[src/rtl/alu_driver.sv]
// Sequences one MIPS R-type operation at a time through an external registered ALU.
// Path is accept -> EXEC -> CAPT -> RESP; a new request can be accepted on the response-transfer edge.
module alu_driver #(
  parameter logic [2:0] ILLEGAL_CTRL = 3'b111
) (
  input  logic        clk,
  input  logic        reset,
  input  logic        req_valid,
  output logic        req_ready,
  input  logic [5:0]  req_funct,
  input  logic [31:0] req_a,
  input  logic [31:0] req_b,
  output logic [31:0] alu_a,
  output logic [31:0] alu_b,
  output logic [2:0]  alu_ctrl,
  input  logic [31:0] alu_r,
  input  logic        alu_zero,
  output logic        rsp_valid,
  input  logic        rsp_ready,
  output logic [31:0] rsp_data,
  output logic        rsp_zero,
  output logic        rsp_illegal,
  output logic [15:0] op_count
);

  typedef enum logic [1:0] {IDLE, EXEC, CAPT, RESP} state_t;

  state_t      state_q, state_d;
  logic [31:0] alu_a_q, alu_a_d;
  logic [31:0] alu_b_q, alu_b_d;
  logic [2:0]  alu_ctrl_q, alu_ctrl_d;
  logic        illegal_q, illegal_d;
  logic        rsp_valid_q, rsp_valid_d;
  logic [31:0] rsp_data_q, rsp_data_d;
  logic        rsp_zero_q, rsp_zero_d;
  logic        rsp_illegal_q, rsp_illegal_d;
  logic [15:0] op_count_q, op_count_d;

  logic [2:0]  dec_ctrl;
  logic        dec_illegal;
  logic        req_fire;
  logic        rsp_fire;

  always_comb begin
    dec_ctrl    = ILLEGAL_CTRL;
    dec_illegal = 1'b1;
    case (req_funct)
      6'h20: begin dec_ctrl = 3'b000; dec_illegal = 1'b0; end
      6'h22: begin dec_ctrl = 3'b001; dec_illegal = 1'b0; end
      6'h26: begin dec_ctrl = 3'b010; dec_illegal = 1'b0; end
      default: ;
    endcase
  end

  // In RESP the requester sees rsp_ready directly so a new op can overlap the response transfer.
  always_comb begin
    req_ready = 1'b0;
    if (reset) begin
      if (state_q == IDLE)
        req_ready = 1'b1;
      else if (state_q == RESP)
        req_ready = rsp_ready;
    end
  end

  assign req_fire = req_valid && req_ready;
  assign rsp_fire = rsp_valid_q && rsp_ready;

  always_comb begin
    state_d       = state_q;
    alu_a_d       = alu_a_q;
    alu_b_d       = alu_b_q;
    alu_ctrl_d    = alu_ctrl_q;
    illegal_d     = illegal_q;
    rsp_valid_d   = rsp_valid_q;
    rsp_data_d    = rsp_data_q;
    rsp_zero_d    = rsp_zero_q;
    rsp_illegal_d = rsp_illegal_q;
    op_count_d    = op_count_q;

    case (state_q)
      EXEC: state_d = CAPT;
      CAPT: begin
        rsp_data_d    = alu_r;
        rsp_zero_d    = alu_zero;
        rsp_illegal_d = illegal_q;
        rsp_valid_d   = 1'b1;
        state_d       = RESP;
      end
      default: ;
    endcase

    if (rsp_fire) begin
      rsp_valid_d = 1'b0;
      op_count_d  = op_count_q + 16'd1;
      state_d     = IDLE;
    end

    // Only possible in IDLE or in RESP alongside rsp_fire, so it overrides the IDLE return.
    if (req_fire) begin
      alu_a_d    = req_a;
      alu_b_d    = req_b;
      alu_ctrl_d = dec_ctrl;
      illegal_d  = dec_illegal;
      state_d    = EXEC;
    end
  end

  always_ff @(posedge clk or negedge reset) begin
    if (!reset) begin
      state_q       <= IDLE;
      alu_a_q       <= '0;
      alu_b_q       <= '0;
      alu_ctrl_q    <= 3'b000;
      illegal_q     <= 1'b0;
      rsp_valid_q   <= 1'b0;
      rsp_data_q    <= '0;
      rsp_zero_q    <= 1'b0;
      rsp_illegal_q <= 1'b0;
      op_count_q    <= '0;
    end else begin
      state_q       <= state_d;
      alu_a_q       <= alu_a_d;
      alu_b_q       <= alu_b_d;
      alu_ctrl_q    <= alu_ctrl_d;
      illegal_q     <= illegal_d;
      rsp_valid_q   <= rsp_valid_d;
      rsp_data_q    <= rsp_data_d;
      rsp_zero_q    <= rsp_zero_d;
      rsp_illegal_q <= rsp_illegal_d;
      op_count_q    <= op_count_d;
    end
  end

  assign alu_a       = alu_a_q;
  assign alu_b       = alu_b_q;
  assign alu_ctrl    = alu_ctrl_q;
  assign rsp_valid   = rsp_valid_q;
  assign rsp_data    = rsp_data_q;
  assign rsp_zero    = rsp_zero_q;
  assign rsp_illegal = rsp_illegal_q;
  assign op_count    = op_count_q;

  a_valid_only_in_resp: assert property (@(posedge clk) disable iff (!reset)
    rsp_valid_q == (state_q == RESP));

endmodule

[config.mk]
export PLATFORM = ihp-sg13g2
export DESIGN_NAME = alu_driver
export DESIGN_NICKNAME = d
export VERILOG_FILES = /design/src/rtl/alu_driver.sv
export SDC_FILE = /design/constraint.sdc
export NUM_CORES = 1
export LEC_CHECK = 0
export ABC_AREA = 1
export BUFFER_PORTS_ARGS = -buffer_cell sg13g2_buf_2
export CELL_PAD_IN_SITES_DETAIL_PLACEMENT = 1
export CELL_PAD_IN_SITES_GLOBAL_PLACEMENT = 2
export CORE_MARGIN = 20
export CORE_UTILIZATION = 35
export CTS_BUF_LIST = sg13g2_buf_8
export CTS_CLUSTER_SIZE = 8
export DETAILED_ROUTE_END_ITERATION = 6
export HOLD_SLACK_MARGIN = 0.12
export PLACE_DENSITY = 0.87
export SYNTH_ARGS = -nofsm -noshare
export SYNTH_HDL_FRONTEND = slang
export SYNTH_SLANG_ARGS = --single-unit
[constraint.sdc]
create_clock -name clk -period 3.23 [get_ports clk]
set_input_delay 0.1615 -clock clk [delete_from_list [all_inputs] [get_ports clk]]
set_output_delay 0.1615 -clock clk [all_outputs]
set_load 0.01 [all_outputs]
; ---- Word level (Yosys, flattened, before mapping)
; Index checks and enable logic that the tools add are counted.
[word_totals]
regBits = 121
input_bits = 107
output_inout_bits = 119
elab_cells = 33
[classes]
n_addsub = 1
eq_ne = 6
muxes = 10
n_reduce_logical = 6
[ops]
columns = op, count
row1 = $eq 6x6->1 const B, 3
row2 = $add 16x1->16 const B, 1
row3 = $pmux 3 s3, 1
row4 = $mux 1, 6
row5 = $eq 2x2->1 const B, 2
row6 = $mux 2, 2
row7 = $pmux 2 s2, 1
row8 = $reduce_bool 4->1, 1
row9 = $reduce_or 3->1, 1
row10 = $eq 2x1->1 const B, 1
row11 = $logic_and 1x1->1, 2
row12 = $logic_not 2->1, 1
row13 = $reduce_bool 2->1, 1

; ---- Depth between registers and ports, before layout
; Gate-level depths: netlist of run 1.
[depth]
word_depth = 6
ltp_mapped = 11
ltp_nobuf = 9

; ---- Worst setup path after synthesis of run 1
; OpenSTA, ideal clock, no wires.
[synth_path]
kind = flip-flop to flip-flop
start = register rsp_valid_q, in the netlist rsp_valid
end = register op_count_q[15], in the netlist op_count[15]
setup_ps = 120
t_arrival_ps = 1138
required_time_ps = 3110
path_slack_ps = 1972
stages_incl_launch_ff = 9
path_buffers = 0
synth_period_minus_slack_ps = 1258
cell_sequence = dfrbpq_1 -> nand2_2 -> nor3_2 -> nand4_1 -> nor3_2 -> nand3_1 -> nor3_2 -> nor2b_1 -> nor2_1
[synth_between]
elab_chain_len = 1
[synth_lines]
columns = item, line_no
row1 = "start, declared", 33  ; logic rsp_valid_q, rsp_valid_d;
row2 = "start signal, assigned", 127  ; rsp_valid_q <= rsp_valid_d;
row3 = $logic_and 1x1->1, 67  ; assign rsp_fire = rsp_valid_q && rsp_ready;
row4 = "end signal, assigned", 131  ; op_count_q <= op_count_d;
row5 = "end, declared", 37  ; logic [15:0] op_count_q, op_count_d;
; No other way between the ends.
; A chain may end at the register's enable or synchronous reset.

==> metrics.txt, run 1 <==
status=finished with violations; violated checks=fanout limit; GRT Total Usage=8.66%; Ant. Diodes=0; root buffer cell=buf_8; # rows=40; # DRC=0; flip-flop and latch area=5880 µm²; ranking of synthesized cells by area=dfrbpq_1, mux2_1, xnor2_1; Layout Skew=0.00679 ns; CTS clock-pin slew for the worst setup and hold paths=0.02 ns; syn_nets=412; total CTS buffers=49; crit path capture type=async pin; Post-CTS Hold Fix Bufs=101; Finished Core Util=57.4%; kind of critical path=in2async; Worst-Margin Slew=0.428 ns; RD Place Congestion=0.614; CP Data Arrival Time=2.12 ns; Routed Antenna Nets=0; Peak VDD IR=3970 µV; worst hold slack=0.149 ns; Core ar.=23400 µm²; Synth Cell Area=8450 µm²; P&R area growth vs syn=59.2%; Die Wd=195 µm; RSZ-0062 raised after global routing=no; Worst-Skew Late Latency=0.30 ns; pwr dens=479 nW/µm²; initial core utilization=36.0%; fmax=499 MHz; fin nets=809; Via Count=3793; CP Launch Type=primary input; first-pass GRT wire length=36200 µm; Pleak=695 nW; crit share post-route=62.0%; routed len/inst=34.9 µm; Well Taps=0; fill count=1364; vias per cell=5.36; gr ovfl total=0; initial antenna violation count=0; Max clock buf depth=3; clock sinks=120; Yosys reg bits=120; Rel. slew slack=82.9%; CTS tree=done; Metal4 routed WL=110 µm; worst min-delay path category=in2reg; max-fanout violation count=1; Max Cap Viol=0; post-synth top area cell=dfrbpq_1; area of the multi-input gates=2360 µm²; required time of the critical path=3.35 ns; final setup TNS=0 ns; layout cell share with drive strength beyond 1=39.3%; largest net degree at the start of global routing=17; post-CTS sizing=0; setup violators final=0; Yosys warnings=1; DRT Wirelength=24700 µm; IO Pins=226; sequential area share after synthesis=69.6%; Yosys top cell area share=69.6%; CTS H-tree lvls=5; hpwl dp=16800 µm; Slew Viols, Final=0; post-layout min period=2.00 ns; drt initial violations=137; synth unique cells=21; Final Hold Fails=0; vias in the first global route=4360; IO Port Bufs=225; post-CTS setup buffers=0; Max FO, Critical Path=8; Syn Area/Cell=27.7 µm²; cell count after synthesis=305; DR WL Metal3=10200 µm; Metal2 WL=14400 µm; die area=38200 µm²; chip height=195 µm; first-pass iteration count of the detailed router=5
through the flow:
| stage | setup slack (ns) | instances | power, W | instance area [µm²] |
|---|---|---|---|---|
| 2_1_floorplan | 1.97 | 305 | 0.00391 | 8450 |
| 3_3_place_gp | 1.35 | 550 | 0.00466 | 10600 |
| 3_5_place_dp | 1.26 | 550 | 0.00470 | 10600 |
| 4_1_cts | 1.20 | 708 | 0.00643 | 13500 |
| 5_1_grt | 1.07 | 708 | 0.00671 | 13500 |
| 6_report | 1.23 | 708 | 0.00644 | 13500 |
cell type report:
type	instances	share of cell area, %
Clock buffer	49	8.59
Timing Repair Buffer	358	29.2
Multi-Input combinational cell	156	17.5
Sequential cell	120	43.7
Clock inverter	8	0.324
Inverter	17	0.688
synthesized netlist by cell type:
library cell and instances:
mux2_1 97, a21o_1 1, a221oi_1 1, xnor2_1 7
a21oi_1 9, nor2_1 9, nor3_1 1, nor2b_1 5
nor3_2 3, o21ai_1 5, buf_4 3, buf_2 5
nand2_1 7, nand2_2 1, inv_1 17, nor4_1 1
nand4_1 2, xor2_1 3, buf_1 4, dfrbpq_1 120
nand3_1 4
flip-flops by register name, indices dropped and copies added, names as in the netlist:
signal / cells
alu_a: 32
alu_b: 32
rsp_data: 32
op_count: 16
alu_ctrl: 3
state_q: 2
rsp_illegal: 1
rsp_valid: 1
rsp_zero: 1
cells in the final DEF, fill, tap and decap left out:
cell           netlist  final
inv_1               17     25
nor4_1               1      1
buf_1                4     32
a21oi_1              9      9
nor2_1               9      9
nor3_1               1      1
xor2_1               3      3
nand4_1              2      2
dlygate4sd3_1        0    101
a21o_1               1      1
nand2_1              7      7
nor3_2               3      3
nand3_1              4      4
mux2_1              97     97
nand2_2              1      1
xnor2_1              7      7
dfrbpq_1           120    120
o21ai_1              5      5
nor2b_1              5      5
a221oi_1             1      1
buf_2                5    225
buf_8                0     49
critical path, stage by stage:
cell	delay, ns
dlygate4sd3_1	0.35
buf_2	0.13
buf_1	0.21
buf_1	0.25
buf_1	0.26
buf_1	0.25
buf_1	0.25
buf_1	0.25
path summary, 6_finish.rpt:
check / start / end / slack [ns] / depth (start not counted)
min: req_funct[2] / alu_ctrl[0] / 0.15 / 4
min reg2reg: op_count[8] / op_count[8] / 0.29 / 1
max in group clk: state_q[1] / alu_a[30] / 1.33 / 10
min in group asynchronous: reset / rsp_data[30] / 0.46 / 2
max reg2reg: state_q[1] / alu_a[30] / 1.33 / 10
max: reset / alu_a[15] / 1.23 / 8
cell families after synthesis:
| family | count (synthesis) | synth area share, % |
|---|---|---|
| multiplexers | 97 | 20.8 |
| buffers and inverters | 29 | 2.49 |
| AO/OA/AOI/OAI | 16 | 1.83 |
| AND/OR/NAND/NOR | 33 | 3.54 |
| XOR/XNOR | 10 | 1.72 |
| flip-flops | 120 | 69.6 |
power breakdown:
part | internal, W | total [W] | switching (W)
clock network | 0.00111 | 0.00164 | 0.000524
logic | 0.000896 | 0.00158 | 0.000686
registers | 0.00295 | 0.00322 | 0.000266
layer usage:
layer	vias up	global-route usage, %	share of wire [%]
Metal5	-	0	0
Metal2	1812	23.4	58
Metal3	24	12.5	41
Metal4	0	0	0.45
Metal1	1957	-	-
Power figures use the tool's default switching activity.
==> run 2, diff against run 1 <==
CORE_UTILIZATION = 30   (was 35)
PLACE_DENSITY = 0.79   (was 0.87)
clock period = 1.73 ns   (was 3.23 ns; I/O delays follow)
==> metrics.txt, run 2 (same netlist as run 1, synthesis figures left out) <==
layout cell share with drive strength beyond 1=39.3% (about the same); pwr dens=885 nW/µm² (was 479 nW/µm²); CP Data Arrival Time=1.62 ns (was 2.12 ns); required time of the critical path=1.91 ns (was 3.35 ns); GRT Total Usage=7.68% (was 8.66%); post-layout min period=1.44 ns; crit-path cells=nand2_1, nor2_1, nand4_1, nor3_2, nand4_1, nor3_1, nor2_1 (was dlygate4sd3_1, buf_2, buf_1, buf_1, buf_1, buf_1, buf_1, buf_1); fin nets=818 (was 809); first-pass iteration count of the detailed router=4 (was 5); Core ar.=27200 µm² (was 23400 µm²); initial core utilization=31.0% (was 36.0%); worst min-delay path category=reg2reg (was in2reg); post-CTS sizing=0 (unchanged); Final Hold Fails=0 (unchanged); drt initial violations=121 (was 137); Max Cap Viol=0 (unchanged); crit share post-route=83.1%; routed len/inst=34.7 µm (was 34.9 µm); clock sinks=120 (unchanged); CP Launch Type=flip-flop (was primary input); IO Pins=226 (unchanged); Slew Viols, Final=0 (unchanged); first-pass GRT wire length=36100 µm (was 36200 µm); Rel. slew slack=89.8% (was 82.9%); P&R area growth vs syn=60.5% (was 59.2%); CP max-delay cell=nand4_1 (was dlygate4sd3_1); root buffer cell=buf_8 (unchanged); CTS H-tree lvls=5 (unchanged); post-CTS setup buffers=0 (unchanged); die area=43200 µm² (was 38200 µm²); status=finished with violations (unchanged); worst path buffer plus inverter count=0 (was 8); max-fanout violation count=1 (unchanged); hpwl dp=17100 µm (was 16800 µm); largest net degree at the start of global routing=17 (unchanged); DRT Wirelength=24900 µm (was 24700 µm); total CTS buffers=49 (unchanged); vias in the first global route=4486 (was 4360); Via Count=3865 (was 3793); setup violators final=0 (unchanged); initial antenna violation count=0 (unchanged); Die Wd=208 µm (was 195 µm); Ant. Diodes=0 (unchanged); Metal2 WL=14200 µm (was 14400 µm); Largest stage delay, worst path=0.29 ns (was 0.35 ns); Max clock buf depth=3 (unchanged); IO Port Bufs=225 (unchanged); RSZ-0062 raised after global routing=no (unchanged); Layout Skew=0.00675 ns (was 0.00679 ns); gr ovfl total=0 (unchanged); # rows=43 (was 40); final setup TNS=0 ns (unchanged); Pleak=929 nW (was 695 nW); Metal4 routed WL=232 µm (was 110 µm); Worst-Margin Slew=0.257 ns (was 0.428 ns); Well Taps=0 (unchanged); chip height=208 µm (was 195 µm); most common cell after layout, fill and taps aside=buf_2 (unchanged); delay-heaviest family, CP=simple AND/OR/NAND/NOR gates (was buffers and inverters); final cell count without fillers=717 (was 708); Routed Antenna Nets=0 (unchanged); fmax=695 MHz; crit path capture type=flip-flop (was async pin); placed insts=555 (was 550); CTS tree=done (unchanged); Worst-Skew Late Latency=0.30 ns (about the same); DR WL Metal3=10400 µm (was 10200 µm); violated checks=fanout limit (unchanged); fill count=1658 (was 1364); commonest cells after routing, fill and taps aside=buf_2, dfrbpq_1, dlygate4sd3_1 (unchanged); CTS clock-pin slew for the worst setup and hold paths=0.02 ns (about the same); # DRC=0 (unchanged); RD Place Congestion=0.576 (was 0.614); Post-CTS Hold Fix Bufs=105 (was 101); Peak VDD IR=10800 µV (was 3970 µV); vias per cell=5.39 (was 5.36); Max FO, Critical Path=4 (was 8); kind of critical path=reg2reg (was in2async)
[run 2: layer usage]
layer   track usage (%)  part of all wire [%]
Metal2             20.2                    57
Metal3             11.3                    42
Metal4            0.166                  0.93
Metal5                0                     0
[run 2: worst reg2reg max path, stage by stage, from the launching register on]
cell	delay, ns
dfrbpq_1	0.23
nand2_1	0.07
nor2_1	0.15
nand4_1	0.29
nor3_2	0.19
nand4_1	0.20
nor3_1	0.14
nor2_1	0.06
[run 2: area by class of cell]
class                      count  area (µm²)  area share [%]
multi-input combinational    156        2360            17.4
clock inverter                 8        43.5           0.321
sequential                   120        5880            43.4
inverter                      17        92.5           0.682
clock buffer                  49        1160            8.52
timing repair buffer         367        4030            29.7
[run 2: power breakdown]
group	switching (W)	total, W	internal, W
Combinational	0.00127	0.00296	0.00169
Sequential	0.000471	0.00599	0.00551
Clock	0.000976	0.00306	0.00208
Total	0.00272	0.0120	0.00928
[run 2: per-stage QoR]
stage,hold slack [ns],instance area [µm²],util (%),power [W],setup WS (ns)
after floorplan,0.170,8450,-,0.00730,0.472
after global placement,0.267,10600,39.1,0.00872,0.387
after detailed placement,0.279,10600,39.1,0.00880,0.299
after CTS,0.297,13600,49.8,0.0120,0.277
after global routing,0.311,13600,49.8,0.0125,0.153
final,0.292,13600,49.8,0.0120,0.292
[run 2: final timing paths]
path,to,slack [ns],startpoint,depth (start not counted)
max,op_count[15],0.29,op_count[4],7
min,op_count[1],0.29,op_count[1],2
max reg2reg,op_count[15],0.29,op_count[4],7
min reg2reg,op_count[1],0.29,op_count[1],2
max in group asynchronous,alu_a[20],0.56,reset,5
min in group asynchronous,op_count[10],0.40,reset,2
